File: src/rtl/residue.sv
// residue: 2^nn mod M by shift/conditional-subtract over an ADW-addressed word memory (addr 0 = MSW).
// Latency 1 + length + sum(iterations) + 1 cycles; calculate is ignored while busy, no backpressure.
module residue #(
  parameter int ADW = 8,
  parameter int OPW = 32
) (
  input  logic           clk,
  input  logic           reset,
  input  logic           calculate,
  output logic           ready,
  input  logic [ADW-1:0] length,
  input  logic [15:0]    nn,
  output logic [ADW-1:0] opm_addr,
  input  logic [OPW-1:0] opm_data,
  output logic [ADW-1:0] opa_rd_addr,
  input  logic [OPW-1:0] opa_rd_data,
  output logic [ADW-1:0] opa_wr_addr,
  output logic [OPW-1:0] opa_wr_data,
  output logic           opa_wr_we
);

  typedef enum logic [2:0] {
    S_IDLE, S_INIT, S_LOOP, S_SHIFT, S_CMP, S_SUB, S_DONE
  } state_t;

  state_t         state_q, state_d;
  logic [ADW-1:0] len_q, len_d;
  logic [ADW-1:0] idx_q, idx_d;
  logic [15:0]    nn_q, nn_d;
  logic [15:0]    cnt_q, cnt_d;
  logic           cy_q, cy_d;
  logic           ready_q, ready_d;

  logic [ADW-1:0] len_m1;
  logic [OPW:0]   diff;

  assign len_m1 = len_q - ADW'(1);
  assign diff   = {1'b0, opa_rd_data} - {1'b0, opm_data} - {{OPW{1'b0}}, cy_q};
  assign ready  = ready_q;

  always_ff @(posedge clk or posedge reset) begin
    if (reset) begin
      state_q <= S_IDLE;
      len_q   <= '0;
      idx_q   <= '0;
      nn_q    <= '0;
      cnt_q   <= '0;
      cy_q    <= 1'b0;
      ready_q <= 1'b1;
    end else begin
      state_q <= state_d;
      len_q   <= len_d;
      idx_q   <= idx_d;
      nn_q    <= nn_d;
      cnt_q   <= cnt_d;
      cy_q    <= cy_d;
      ready_q <= ready_d;
    end
  end

  always_comb begin
    state_d     = state_q;
    len_d       = len_q;
    idx_d       = idx_q;
    nn_d        = nn_q;
    cnt_d       = cnt_q;
    cy_d        = cy_q;
    ready_d     = ready_q;
    opm_addr    = '0;
    opa_rd_addr = '0;
    opa_wr_addr = '0;
    opa_wr_data = '0;
    opa_wr_we   = 1'b0;

    case (state_q)
      S_IDLE: begin
        if (calculate) begin
          ready_d = 1'b0;
          len_d   = length;
          nn_d    = nn;
          cnt_d   = '0;
          cy_d    = 1'b0;
          idx_d   = length - ADW'(1);
          state_d = (length == '0) ? S_DONE : S_INIT;
        end
      end

      S_INIT: begin
        opa_rd_addr = idx_q;
        opa_wr_addr = idx_q;
        opa_wr_we   = 1'b1;
        opa_wr_data = (idx_q == len_m1) ? OPW'(1) : '0;
        if (idx_q == '0) state_d = S_LOOP;
        else             idx_d   = idx_q - ADW'(1);
      end

      S_LOOP: begin
        if (cnt_q == nn_q) begin
          state_d = S_DONE;
        end else begin
          state_d = S_SHIFT;
          idx_d   = len_m1;
          cy_d    = 1'b0;
        end
      end

      S_SHIFT: begin
        opa_rd_addr = idx_q;
        opa_wr_addr = idx_q;
        opa_wr_we   = 1'b1;
        opa_wr_data = {opa_rd_data[OPW-2:0], cy_q};
        cy_d        = opa_rd_data[OPW-1];
        if (idx_q == '0) begin
          cnt_d = cnt_q + 16'd1;
          // A shifted-out bit means the value already exceeds M: subtract without comparing.
          if (opa_rd_data[OPW-1]) begin
            state_d = S_SUB;
            idx_d   = len_m1;
            cy_d    = 1'b0;
          end else begin
            state_d = S_CMP;
            idx_d   = '0;
          end
        end else begin
          idx_d = idx_q - ADW'(1);
        end
      end

      S_CMP: begin
        opm_addr    = idx_q;
        opa_rd_addr = idx_q;
        opa_wr_addr = idx_q;
        if (opa_rd_data > opm_data || (opa_rd_data == opm_data && idx_q == len_m1)) begin
          state_d = S_SUB;
          idx_d   = len_m1;
          cy_d    = 1'b0;
        end else if (opa_rd_data < opm_data) begin
          state_d = S_LOOP;
        end else begin
          idx_d = idx_q + ADW'(1);
        end
      end

      S_SUB: begin
        opm_addr    = idx_q;
        opa_rd_addr = idx_q;
        opa_wr_addr = idx_q;
        opa_wr_we   = 1'b1;
        opa_wr_data = diff[OPW-1:0];
        cy_d        = diff[OPW];
        if (idx_q == '0) state_d = S_LOOP;
        else             idx_d   = idx_q - ADW'(1);
      end

      S_DONE: begin
        ready_d = 1'b1;
        state_d = S_IDLE;
      end

      default: state_d = S_IDLE;
    endcase
  end

endmodule

File: config.mk
export PLATFORM = asap7
export DESIGN_NAME = residue
export DESIGN_NICKNAME = d
export VERILOG_FILES = /design/src/rtl/residue.sv
export SDC_FILE = /design/constraint.sdc
export NUM_CORES = 1
export LEC_CHECK = 0
export BUFFER_PORTS_ARGS = -buffer_cell BUFx2_ASAP7_75t_R
export CELL_PAD_IN_SITES_DETAIL_PLACEMENT = 2
export CELL_PAD_IN_SITES_GLOBAL_PLACEMENT = 2
export CORE_MARGIN = 3
export CORE_UTILIZATION = 33
export CORNER = BC
export DETAILED_ROUTE_END_ITERATION = 6
export GPL_TIMING_DRIVEN = 0
export PLACE_DENSITY_LB_ADDON = 0.1
export SLEW_MARGIN = 20
export SYNTH_ARGS = -nofsm -noshare
export SYNTH_HDL_FRONTEND = slang
export SYNTH_SLANG_ARGS = --single-unit
export TNS_END_PERCENT = 10
File: constraint.sdc
# times in ps, capacitances in fF
create_clock -name clk -period 360 [get_ports clk]
set_clock_uncertainty 20 [all_clocks]
set_input_delay 18 -clock clk [delete_from_list [all_inputs] [get_ports clk]]
set_output_delay 18 -clock clk [all_outputs]
set_load 10 [all_outputs]
# Word-level counts from Yosys, hierarchy flattened
# Index checks and enable logic that the tools add are counted.
# op_classes
add_sub_neg	7
multipliers	0
div	0
magnitude_cmp	2
n_eq_ne	17
shift	0
mux	31
bitwise_logic	0
n_reduce_logical	19
# op_table
operator	count
32-bit case mux with 3 select lines	1
8-bit two-way mux	9
8-bit case mux with 5 select lines	1
32-bit by 32-bit subtractor with 33-bit output	1
33-bit by 1-bit subtractor with 33-bit output	1
32-bit == test	1
32-bit greater-than comparator	1
32-bit less-than comparator	1
16-bit two-way mux	2
16-bit case mux with 2 select lines	1
8-bit by 1-bit subtractor with 8-bit output, second input constant	3
3-bit two-way mux	7
16-bit by 1-bit adder with 16-bit output, second input constant	1
16-bit == test	1
8-bit zero test	2
3-bit case mux with 5 select lines	1
2-bit inequality test, second input constant	5
5-bit nonzero test	2
3-bit == test, second input constant	3
8-bit by 1-bit adder with 8-bit output, second input constant	1
8-bit == test	1
4-bit AND reduction	2
1-bit two-way mux	7
3-bit by 2-bit == test with 1-bit output, second input constant	2
15 further kinds	19
# totals
register_bits	53
latchBits	0
mem_bits_rw	0
romBits	0
in_bits	91
out_inout_bits	58
elab_cells	83
memories	0

# Logic depth before layout (Yosys ltp)
# Gate-level depths: netlist of the first run.
# logic_depth
depth_word	6
mapped_depth	14
ltp_nobuf	13

# Worst setup path after synthesis of the first run
# OpenSTA, ideal clock, no wires.
# synth_path
path_kind	reg-to-reg
startpoint	reg idx_q[3]
endpoint	reg cnt_q[15]
setup_time_ps	14.6
arrival_time_ps	374.4
t_required_ps	325.4
setup_slack_ps	-49.0
stages_incl_launch_ff	13
path_buffers	1
synth_period_minus_slack_ps	409.0
cell_sequence	DFFASRHQNx1 -> BUFx4f -> AND5x2 -> AND4x2 -> AOI22x1 -> OR3x2 -> OR5x1 -> OR2x2 -> OR4x1 -> OR4x1 -> OR3x1 -> XOR2x2 -> AND2x2
# synth_between
elab_chain_len	3
# synth_rtl
item	line	source
start, declared	28	logic [ADW-1:0] idx_q, idx_d;
start signal, assigned	53	idx_q <= idx_d;
8-bit zero test	113	if (idx_q == '0) begin
2-bit inequality test (no source line)	n/a	
3-bit AND reduction (no source line)	n/a	
end signal, assigned	55	cnt_q <= cnt_d;
end, declared	30	logic [15:0] cnt_q, cnt_d;
# Every way passes these cells.
# A chain may end at the register's enable or synchronous reset.

# Worst setup path in the final report of the first run
# layout_path
startpoint	reg cy_q
endpoint	out opa_wr_data[28]
# layout_between
elab_chain_len	2
# layout_rtl
item	line	source
start, declared	31	logic cy_q, cy_d;
start signal, assigned	56	cy_q <= cy_d;
33-bit by 1-bit subtractor with 33-bit output	38	assign diff = {1'b0, opa_rd_data} - {1'b0, opm_data} - {{OPW{1'b0}}, cy_q};
32-bit case mux with 3 select lines	75	case (state_q)
end, declared	18	output logic [OPW-1:0] opa_wr_data,
# Every way passes these cells.

==> impl_metrics.yaml, run 1 <==
outcome:
  status: "complete, but fails checks"
  violations: "negative setup slack"
floorplan:
  start_util_pct: 33.9
  coreArea_sq_um: 325
  die_w_microns: 24.3
  fp.dieH_microns: 24.3
  io_pins: 149
  die-area_sq_um: 590
  fp-row-count: 66
sta:
  setup_viol: 33
  rsz0062_at_grt: "true"
  post-route-min-period_ps: 440
  fmax_mhz: 2280
  worst_pin_slew_ps: 98.3
  relSlewSlack_pct: 69.3
  hold_viol_final: 0
  slew_violations: 0
  timing.final.crit_share_pct: 122
  fin_ws_ps: -79.5
route:
  viasPerCell: 7.17
  dr.pass1.iters: 4
  drc_errors: 0
  dr_total_vias: 9730
  drtAntennaViolNets: 0
  wire_per_inst_microns: 2.67
  drtIter0Drc: 156
  drt-total-wl_microns: 3630
run:
  drv_cap: 0
yosys:
  synth_top_area_share_pct: 18.2
  syn_inst: 909
  synth.most_common_cell: "INVx1"
  ys_seq_elements: 53
  ys_types: 43
  yosysWarnings: 1
  synth_area_leaders: "DFFASRHQNx1 (18%), XOR2x2 (11%), XNOR2x2 (9.9%)"
  yosys_most_used_dff: "DFFASRHQNx1"
  async_flop_share_pct: 100
  seq_area_frac_synth_pct: 18.2
  synth_top_cell_by_area: "DFFASRHQNx1"
  syn-cell-area_sq_um: 110
  synth_commonest_cells: "INVx1 (79), XOR2x2 (77), NAND2x1 (76)"
  avgSynthCellArea_sq_um: 0.121
global_route:
  grt_first_pass_wirelength_microns: 5420
  gr-usage-all-layers_pct: 7.16
  grt_remaining_overflow: 0
  grt_pass1_vias: 9606
  grt_max_degree: 30
place:
  dpl.hpwl_microns: 2870
  place.gp.congestion: 0.551
  numPortBuffers: 139
  placed_cells: 1233
setup_path:
  crit_path_end_kind: "output port"
  slowest_stage: "DFFASRHQNx1"
  crit_arrival_ps: 402
  crit_path_cell_trace: "INVx2 -> FAx1 -> FAx1 -> MAJx2 -> AOI21x1 -> OR3x1 -> AO21x1 -> AO221x1 -> AO21x2 -> AO21x2 -> AO21x2 -> XOR2x2 -> AO32x1 -> BUFx6f"
  cp_num_buf_inv: 2
  path_class: "reg -> out"
  critPathTopFamily: "compound AO/OA/AOI/OAI gates"
  slowest_delay_ps: 50
  critPathMostFrequentCell: "AO21x2"
  startpoint_type: "flop"
  required_ps: 322
  critPathMaxFanout: 4
layout:
  layout.cells.non_filler: 1357
  nets: 1317
  synthToLayoutAreaGrowth_pct: 26.1
  antenna_cells: 0
  drive_gt1_share_pct: 51.5
clock_tree:
  cts_inserted_buffers: 5
  cts.sinks: 53
  path_clk_slew_ps: 25
  clk_path_buf_depth: 2
  cts_root_buf: "BUFx4"
  cts.htree.levels: 2
  clkLatencyLatePin_ps: 46
  tritoncts: "done"
power:
  cellLeakagePower_nw: 88.7
  power_density_nw_per_um2: 20300
  irDropWorstVdd_mv: 3.48
  p_total_mw: 2.83
hold_path:
  hold_class: "in -> reg"
cell usage in the layout (no fill, tap or decap), types with 8 or more instances in the layout:
cell type,instances
AO21x2,8
INVx1,77
OR2x2,19
NAND2x1,76
AOI21x1,16
AND3x1,44
DFFASRHQNx1,53
XOR2x2,77
BUFx3,17
OR4x1,17
OR3x1,30
TIEHIx1,53
XNOR2x2,68
BUFx6f,30
AO221x1,18
AND2x2,52
OA21x2,51
OAI21x1,20
OA211x2,13
AO21x1,63
NOR2x1,36
BUFx2,258
MAJx2,13
AO32x1,34
AO22x1,18
AND4x1,8
registers in the layout (all words and copies together) (netlist names):
signal and flops:
cy_q 1, len_q 8, cnt_q 16, state_q 3
ready 1, nn_q 16, idx_q 8
final timing paths:
| kind | slack [ps] | startpoint | depth (start not counted) | to |
|---|---|---|---|---|
| worst max-delay path | -80 | cy_q | 14 | opa_wr_data[28] |
| worst min-delay path | 5 | length[2] | 5 | len_q[2] |
| worst max register to register | -70 | idx_q[4] | 12 | cnt_q[15] |
| worst min register to register | 33 | idx_q[4] | 2 | idx_q[4] |
| max in group asynchronous | 261 | reset | 7 | idx_q[5] |
| min in group asynchronous | 11 | reset | 7 | len_q[3] |
worst min-delay path, delay by kind of cell:
kind	cells	cell delay, ps
AO/OA/AOI/OAI	1	16
buffers and inverters	4	51
routing by layer:
metal  GRT usage, %  part of all wire (%)  wire length [microns]  up-vias
M4             2.24                   7.2                    261      101
M5             2.34                   5.2                    188        0
M2             14.4                    38                   1360     5481
M3             15.4                    50                   1810      369
M6                0                     0                      0        0
M7                0                     0                      0        -
M1                -                     -                      -     3779
stage by stage:
stage / area [sq um] / TNS [ps] / worst slack, ps / hold WS [ps] / utilization, %
floorplan: 113 / -142 / -33.4 / 2.88 / -
global placement: 127 / -743 / -62.5 / 14.5 / 39.0
detailed placement: 127 / -746 / -63.2 / 14.6 / 39.1
CTS: 139 / -1458 / -84.9 / 1.95 / 42.6
global route: 139 / -1791 / -91.2 / 3.73 / 42.8
finish: 139 / -1406 / -79.5 / 4.64 / 42.8
timing repair:
action | in CTS | in global routing
hold buffers | 100 | 0
pin swaps | 49 | 20
endpoints found under the hold margin | 61 | 0
gates resized for setup | 89 | 6
setup buffers | 12 | 4
setup endpoints to repair | 38 | 40
area by class of cell:
class | instances | area [sq um]
Timing Repair Buffer | 256 | 21.1
Fill cell | 2227 | 186
Inverter | 79 | 3.48
Buffer | 51 | 3.97
Sequential cell | 53 | 20.1
Tap cell | 132 | 3.85
Clock inverter | 3 | 0.510
Clock buffer | 5 | 0.510
Multi-Input combinational cell | 725 | 83.3
Tie cell | 53 | 2.32
logic make-up after synthesis:
logic type               count (synthesis)  synth area share, %
XOR/XNOR                               145                 21.1
AO/OA/AOI/OAI                          263                 27.1
other                                    1               0.0396
flip-flops                              53                 18.2
adder cells (fa/ha/maj)                 15                 1.92
buffers and inverters                  130                 6.57
AND/OR/NAND/NOR                        302                 25.1
report_power, final:
part / internal (mW) / switching, mW / leakage (nW)
Clock: 0.0410 / 0.0865 / 0.621
Sequential: 0.333 / 0.0843 / 6.11
Combinational: 1.04 / 1.24 / 82.0
Note: power is estimated with default switching activity, not from simulation.
==> inputs of run 2 (changes only) <==
--- a/config.mk
+++ b/config.mk
@@ -11,8 +11,10 @@
 export CORE_MARGIN = 3
 export CORE_UTILIZATION = 33
 export CORNER = BC
+export CTS_CLUSTER_SIZE = 20
 export DETAILED_ROUTE_END_ITERATION = 6
 export GPL_TIMING_DRIVEN = 0
+export HOLD_SLACK_MARGIN = 10.0
 export PLACE_DENSITY_LB_ADDON = 0.1
 export SLEW_MARGIN = 20
 export SYNTH_ARGS = -nofsm -noshare
==> run 2 against run 1 <==
Net effect:
- the run still ends with negative setup slack unresolved
- worst hold slack better by 7.1 ps
- register-to-register slack worse by 3 ps
- cell count is 1.6% higher
- global-route usage is 0.11 points higher
- highest routed layer unchanged
- largest power group unchanged
- flip-flop and latch count stayed put
- clock power hardly changed
- combinational power hardly changed
- non-clock buffer count is 22 higher
- setup slack better by 0.83 ps
==> impl_metrics.yaml, run 2 (same netlist as run 1, synthesis figures left out) <==
sta:
  setup_viol: 33
  timing.final.crit_share_pct: 122
  fin_ws_ps: -78.7
  post-route-min-period_ps: 439
  worst_pin_slew_ps: 103
  relSlewSlack_pct: 67.9
  rsz0062_at_grt: "true"
  fin_tns_setup_ps: -1403
  slew_violations: 0
  fmax_mhz: 2280
  hold_viol_final: 0
setup_path:
  crit_path_end_kind: "output port"
  critPathTopFamily: "compound AO/OA/AOI/OAI gates"
  timing.rr.end: "cnt_q[15]"
  crit_path_cell_trace: "INVx2 -> FAx1 -> FAx1 -> MAJx2 -> AOI21x1 -> OR3x1 -> AO21x1 -> AO221x1 -> AO21x2 -> AO21x2 -> AO21x2 -> XOR2x2 -> AO32x1 -> BUFx6f"
  cp_num_buf_inv: 2
  startpoint_type: "flop"
  rr_startpoint: "idx_q[4]"
  critPathMaxFanout: 4
  crit_arrival_ps: 401
  path_class: "reg -> out"
  critPathMostFrequentCell: "AO21x2"
  slowest_stage: "DFFASRHQNx1"
  rrSetupSlack_ps: -73
  required_ps: 322
  ff2ff_path_depth: 12
  slowest_delay_ps: 50
route:
  dr.pass1.iters: 4
  drtAntennaViolNets: 0
  dr_total_vias: 9893
  drt-total-wl_microns: 3700
  drc_errors: 0
  drtIter0Drc: 137
  wire_per_inst_microns: 2.69
  viasPerCell: 7.17
layout:
  regArea_sq_um: 20.1
  synthToLayoutAreaGrowth_pct: 27.7
  final.fill_count: 2224
  layout.cells.non_filler: 1379
  drive_gt1_share_pct: 52.4
  nets: 1339
  layout_common_cells: "BUFx2 (278), INVx1 (77), XOR2x2 (77)"
  antenna_cells: 0
  multi_input_area_sq_um: 83.3
  layout_commonest_cell: "BUFx2"
  final_area_sq_um: 141
  reg_top3: "cnt_q x16, nn_q x16"
  fin_util_pct: 43.3
power:
  p_sw_share_pct: 49.9
  pwr-share-comb_pct: 80.9
  power.switching_mw: 1.42
  internal-power_mw: 1.43
  irDropWorstVdd_mv: 3.43
  power_frac_clock_pct: 4.4
  power_density_nw_per_um2: 20200
  seq_power_share_pct: 14.7
  cellLeakagePower_nw: 89.9
global_route:
  grt_max_degree: 30
  gr-usage-all-layers_pct: 7.27
  grt_pass1_vias: 9695
  grt_remaining_overflow: 0
  grt_first_pass_wirelength_microns: 5500
hold_path:
  hold_end: "nn_q[15]"
  min_from: "nn[15]"
  hold_depth: 6
  hold_class: "in -> reg"
clock_tree:
  clk_path_buf_depth: 2
  path_clk_slew_ps: 27
  cts.sinks: 53
  clkLatencyLatePin_ps: 48
  cts.htree.levels: 2
  cts_root_buf: "BUFx4"
  tritoncts: "done"
  cts_inserted_buffers: 5
run:
  drv_cap: 0
floorplan:
  start_util_pct: 33.9
  fp.dieH_microns: 24.3
  io_pins: 149
  coreArea_sq_um: 325
  die-area_sq_um: 590
  die_w_microns: 24.3
  fp-row-count: 66
outcome:
  status: "complete, but fails checks"
  violations: "negative setup slack"
place:
  placed_cells: 1233
  numPortBuffers: 139
  dpl-instance-area_sq_um: 127
  dpl.hpwl_microns: 2870
  place_ws_ps: -63.2
  place.gp.congestion: 0.551
run 2: cell types whose count changed in the layout (fill, tap and decap cells not counted):
cell | previous run | this run
BUFx6f | 30 | 32
BUFx2 | 258 | 278
run 2: power groups by stage:
| stage | Combinational, mW | Sequential (mW) | Clock (mW) |
|---|---|---|---|
| finish | 2.30 | 0.420 | 0.126 |
| global route | 2.39 | 0.425 | 0.133 |
| CTS | 2.30 | 0.418 | 0.130 |
| detailed placement | 2.11 | 0.425 | 0 |
| global placement | 2.10 | 0.426 | 0 |
| floorplan | 1.75 | 0.413 | 0 |
run 2: worst max-delay path by stage:
| stage | from | endpoint | depth (start not counted) |
|---|---|---|---|
| after floorplan | idx_q[4] | cnt_q[15] | 12 |
| after global placement | cy_q | opa_wr_data[28] | 14 |
| after detailed placement | cy_q | opa_wr_data[28] | 14 |
| after CTS | cy_q | opa_wr_data[31] | 14 |
| after global routing | cy_q | opa_wr_data[28] | 14 |
| final | cy_q | opa_wr_data[28] | 14 |
run 2: through the flow:
step | power [mW] | hold WS [ps]
6_report | 2.85 | 11.7
3_5_place_dp | 2.53 | 14.6
4_1_cts | 2.85 | 10.0
5_1_grt | 2.95 | 11.1
3_3_place_gp | 2.52 | 14.5
2_1_floorplan | 2.16 | 2.88
run 2: area by class of cell:
type,instances,share of cell area (%)
clock buffer,5,0.362
sequential,53,14.3
tie,53,1.65
buffer,51,2.86
multi-input combinational,725,59.1
clock inverter,3,0.362
tap,132,2.73
inverter,79,2.47
timing repair buffer,278,16.2
run 2: repair_timing:
item                       CTS  global route
hold endpoints to repair    64             0
pin swaps                   49            21
setup endpoints to repair   38            40
resized for setup           89             9
setup buffers               12             5
hold buffers               121             0
run 2: tightest hold or removal path, cell delays in order:
cell,delay [ps]
BUFx2,10
BUFx2,12
BUFx2,12
BUFx2,12
OA21x2,16
BUFx2,12
run 2: per-layer routing:
metal / routed length (microns) / global-route usage [%]
M7: 0 / 0
M2: 1380 / 14.5
M5: 176 / 2.19
M6: 0 / 0
M4: 285 / 2.30
M3: 1860 / 15.9
==> inputs of run 3 (changes only) <==
--- a/config.mk
+++ b/config.mk
@@ -5,6 +5,7 @@
 export SDC_FILE = /design/constraint.sdc
 export NUM_CORES = 1
 export LEC_CHECK = 0
+export ABC_AREA = 1
 export BUFFER_PORTS_ARGS = -buffer_cell BUFx2_ASAP7_75t_R
 export CELL_PAD_IN_SITES_DETAIL_PLACEMENT = 2
 export CELL_PAD_IN_SITES_GLOBAL_PLACEMENT = 2
@@ -16,6 +17,7 @@
 export GPL_TIMING_DRIVEN = 0
 export HOLD_SLACK_MARGIN = 10.0
 export PLACE_DENSITY_LB_ADDON = 0.1
+export SETUP_SLACK_MARGIN = 5.0
 export SLEW_MARGIN = 20
 export SYNTH_ARGS = -nofsm -noshare
 export SYNTH_HDL_FRONTEND = slang
==> run 3 against run 2 <==
Net effect:
- the flow still finishes with violations (negative setup slack)
- maximum frequency up 20%
- global-route usage down 0.072 points
- setup slack better by 73 ps
- via count up 7.2%
- utilization down 1.6 points
- sequential power down 6.2%
- register-to-register slack better by 110 ps
- combinational power up 14%
- synthesized cell count up 28%
- non-clock buffer count down 1
- sequential share of layout area down 1.4 points
- power up 10%
==> impl_metrics.yaml, run 3 <==
outcome:
  status: "complete, but fails checks"
  violations: "negative setup slack"
sta:
  fmax_mhz: 2740
  relSlewSlack_pct: 69.9
  slew_violations: 0
  worst_pin_slew_ps: 96.3
  rsz0062_at_grt: "true"
  fin_tns_setup_ps: -15.3
  setup_viol: 6
  timing.final.crit_share_pct: 102
  post-route-min-period_ps: 366
  fin_ws_ps: -5.51
  hold_viol_final: 0
floorplan:
  die-area_sq_um: 651
  coreArea_sq_um: 374
  start_util_pct: 33.6
  die_w_microns: 25.5
  io_pins: 149
  fp.dieH_microns: 25.5
  fp-row-count: 71
power:
  cellLeakagePower_nw: 95.0
  internal-power_mw: 1.39
  seq_power_share_pct: 12.5
  power_frac_clock_pct: 3.9
  p_sw_share_pct: 55.7
  p_total_mw: 3.14
  power.switching_mw: 1.75
  irDropWorstVdd_mv: 5.27
  power_density_nw_per_um2: 20200
  pwr-share-comb_pct: 83.5
yosys:
  yosys_most_used_dff: "DFFASRHQNx1"
  synthXorXnorAreaFrac_pct: 11.9
  ys_types: 45
  synth_area_leaders: "DFFASRHQNx1 (16%), NOR2x1 (11%), NAND2x1 (10%)"
  avgSynthCellArea_sq_um: 0.108
  synth_top_cell_by_area: "DFFASRHQNx1"
  synth-compound-area-share_pct: 25.8
  ys_seq_elements: 53
  seq_area_frac_synth_pct: 16.0
  synth_fa_ha_area_share_pct: 1.79
  syn-cell-area_sq_um: 126
  synth_top_area_share_pct: 16.0
  synth_simple_gate_area_share_pct: 34.8
  synth.most_common_cell: "INVx1"
  async_flop_share_pct: 100
  synth_comb_area_leader: "simple AND/OR/NAND/NOR gates"
  yosysWarnings: 1
  syn_inst: 1159
  synth_commonest_cells: "INVx1 (181), NOR2x1 (155), NAND2x1 (150)"
place:
  placed_cells: 1500
  dpl.hpwl_microns: 3180
  numPortBuffers: 146
  place.gp.congestion: 0.553
global_route:
  grt_first_pass_wirelength_microns: 5950
  grt_pass1_vias: 10800
  grt_remaining_overflow: 0
  grt_max_degree: 28
  gr-usage-all-layers_pct: 7.19
layout:
  regArea_sq_um: 20.1
  final.fill_count: 2677
  reg_top3: "cnt_q x16, nn_q x16"
  layout_commonest_cell: "BUFx2"
  nets: 1597
  drive_gt1_share_pct: 37.5
  antenna_cells: 0
  synthToLayoutAreaGrowth_pct: 23.9
  layout.cells.non_filler: 1647
  layout_common_cells: "BUFx2 (273), INVx1 (179), NOR2x1 (155)"
  multi_input_area_sq_um: 93.3
clock_tree:
  clkLatencyLatePin_ps: 47
  cts_inserted_buffers: 5
  cts.sinks: 53
  path_clk_slew_ps: 24
  cts_root_buf: "BUFx4"
  clk_path_buf_depth: 2
  cts.htree.levels: 2
  tritoncts: "done"
setup_path:
  required_ps: 322
  crit_arrival_ps: 328
  rr_startpoint: "len_q[0]"
  cp-startpoint: "cy_q"
  rrSetupSlack_ps: 32
  crit_path_end_kind: "output port"
  startpoint_type: "flop"
  ff2ff_path_depth: 13
  path_class: "reg -> out"
  timing.rr.end: "state_q[0]"
  critPathMaxFanout: 4
route:
  dr.pass1.iters: 4
  drc_errors: 0
  viasPerCell: 6.44
  wire_per_inst_microns: 2.40
  drtIter0Drc: 121
  drt-total-wl_microns: 3950
  drtAntennaViolNets: 0
  dr_total_vias: 10600
hold_path:
  hold_end: "idx_q[3]"
  hold_class: "in -> reg"
  min_from: "opa_rd_data[31]"
  hold_depth: 8
run:
  drv_cap: 0
-- run 3: cell types whose count changed after synthesis, sizes merged, moves of 29 or more --
cell	change
OA21	-30
INV	+108
NAND2	+79
XNOR2	-29
OR3	-31
OAI21	+63
NOR2	+125
AOI21	+63
-- run 3: kinds of logic (layout without fill, tap and decap cells) --
logic type                 count (synthesis)  after routing
and+or+nand+nor                          474            474
AOI/OAI and AO/OA                        293            293
buffers and inverters                    229            523
xor gates and xnor gates                  93             93
DFF                                       53             53
adders and majority gates                 16             16
other                                      1             53
-- run 3: repair_timing --
item / CTS / global route
setup buffers: 10 / 5
endpoints found under the hold margin: 86 / 0
hold buffers: 124 / 0
setup endpoints to repair: 22 / 26
pin swaps: 21 / 14
resized for setup: 53 / 12
-- run 3: final cells by class --
cell class	instances	share of cell area (%)
sequential	53	12.9
tap	142	2.66
clock buffer	6	0.374
inverter	187	5.39
timing repair buffer	286	14.6
tie	53	1.49
multi-input combinational	876	59.9
clock inverter	2	0.112
buffer	42	2.55
-- run 3: metrics by stage --
step / instance area [sq um] / util (%) / setup WS (ps) / hold WS [ps]
2_1_floorplan: 128 / - / 56.8 / 0.919
3_3_place_gp: 143 / 38.2 / 26.6 / 12.8
3_5_place_dp: 143 / 38.3 / 24.3 / 13.1
4_1_cts: 155 / 41.5 / -16.7 / 10.4
5_1_grt: 156 / 41.7 / -19.7 / 12.8
6_report: 156 / 41.7 / -5.51 / 13.9
-- run 3: critical path: stages (launching register included) --
cell	delay [ps]
DFFASRHQNx1	49
INVx2	11
FAx1	19
INVx1	16
NOR2x1	10
NOR2x1	9
NAND2x1	10
INVx1	9
OAI21x1	15
AOI21x1	19
INVx1	10
AOI21x1	13
OAI21x1	14
AOI21x1	13
XNOR2x2	27
OAI21x1	11
BUFx6f	20
-- run 3: worst max path at each step --
stage,to,slack (ps),cells after the start
after floorplan,opa_wr_data[22],57,11
after global placement,opa_wr_data[26],27,13
after detailed placement,opa_wr_data[26],24,13
after CTS,opa_wr_data[26],-17,14
after global routing,opa_wr_data[24],-20,14
final,opa_wr_data[27],-6,16
-- run 3: power groups by stage --
stage | clock network (mW) | registers [mW] | logic [mW]
after floorplan | 0 | 0.390 | 2.08
after global placement | 0 | 0.399 | 2.46
after detailed placement | 0 | 0.399 | 2.47
after CTS | 0.127 | 0.393 | 2.63
after global routing | 0.133 | 0.401 | 2.75
final | 0.124 | 0.394 | 2.63
-- run 3: metal layers --
layer,vias to the layer above,global-route usage (%),part of all wire (%),wire length [microns]
M2,5852,14.7,38,1500
M3,321,15.3,49,1950
M5,0,2.06,4.6,181
M7,-,0,0,0
M1,4336,-,-,-
M4,93,2.62,7.9,313
M6,0,0,0,0
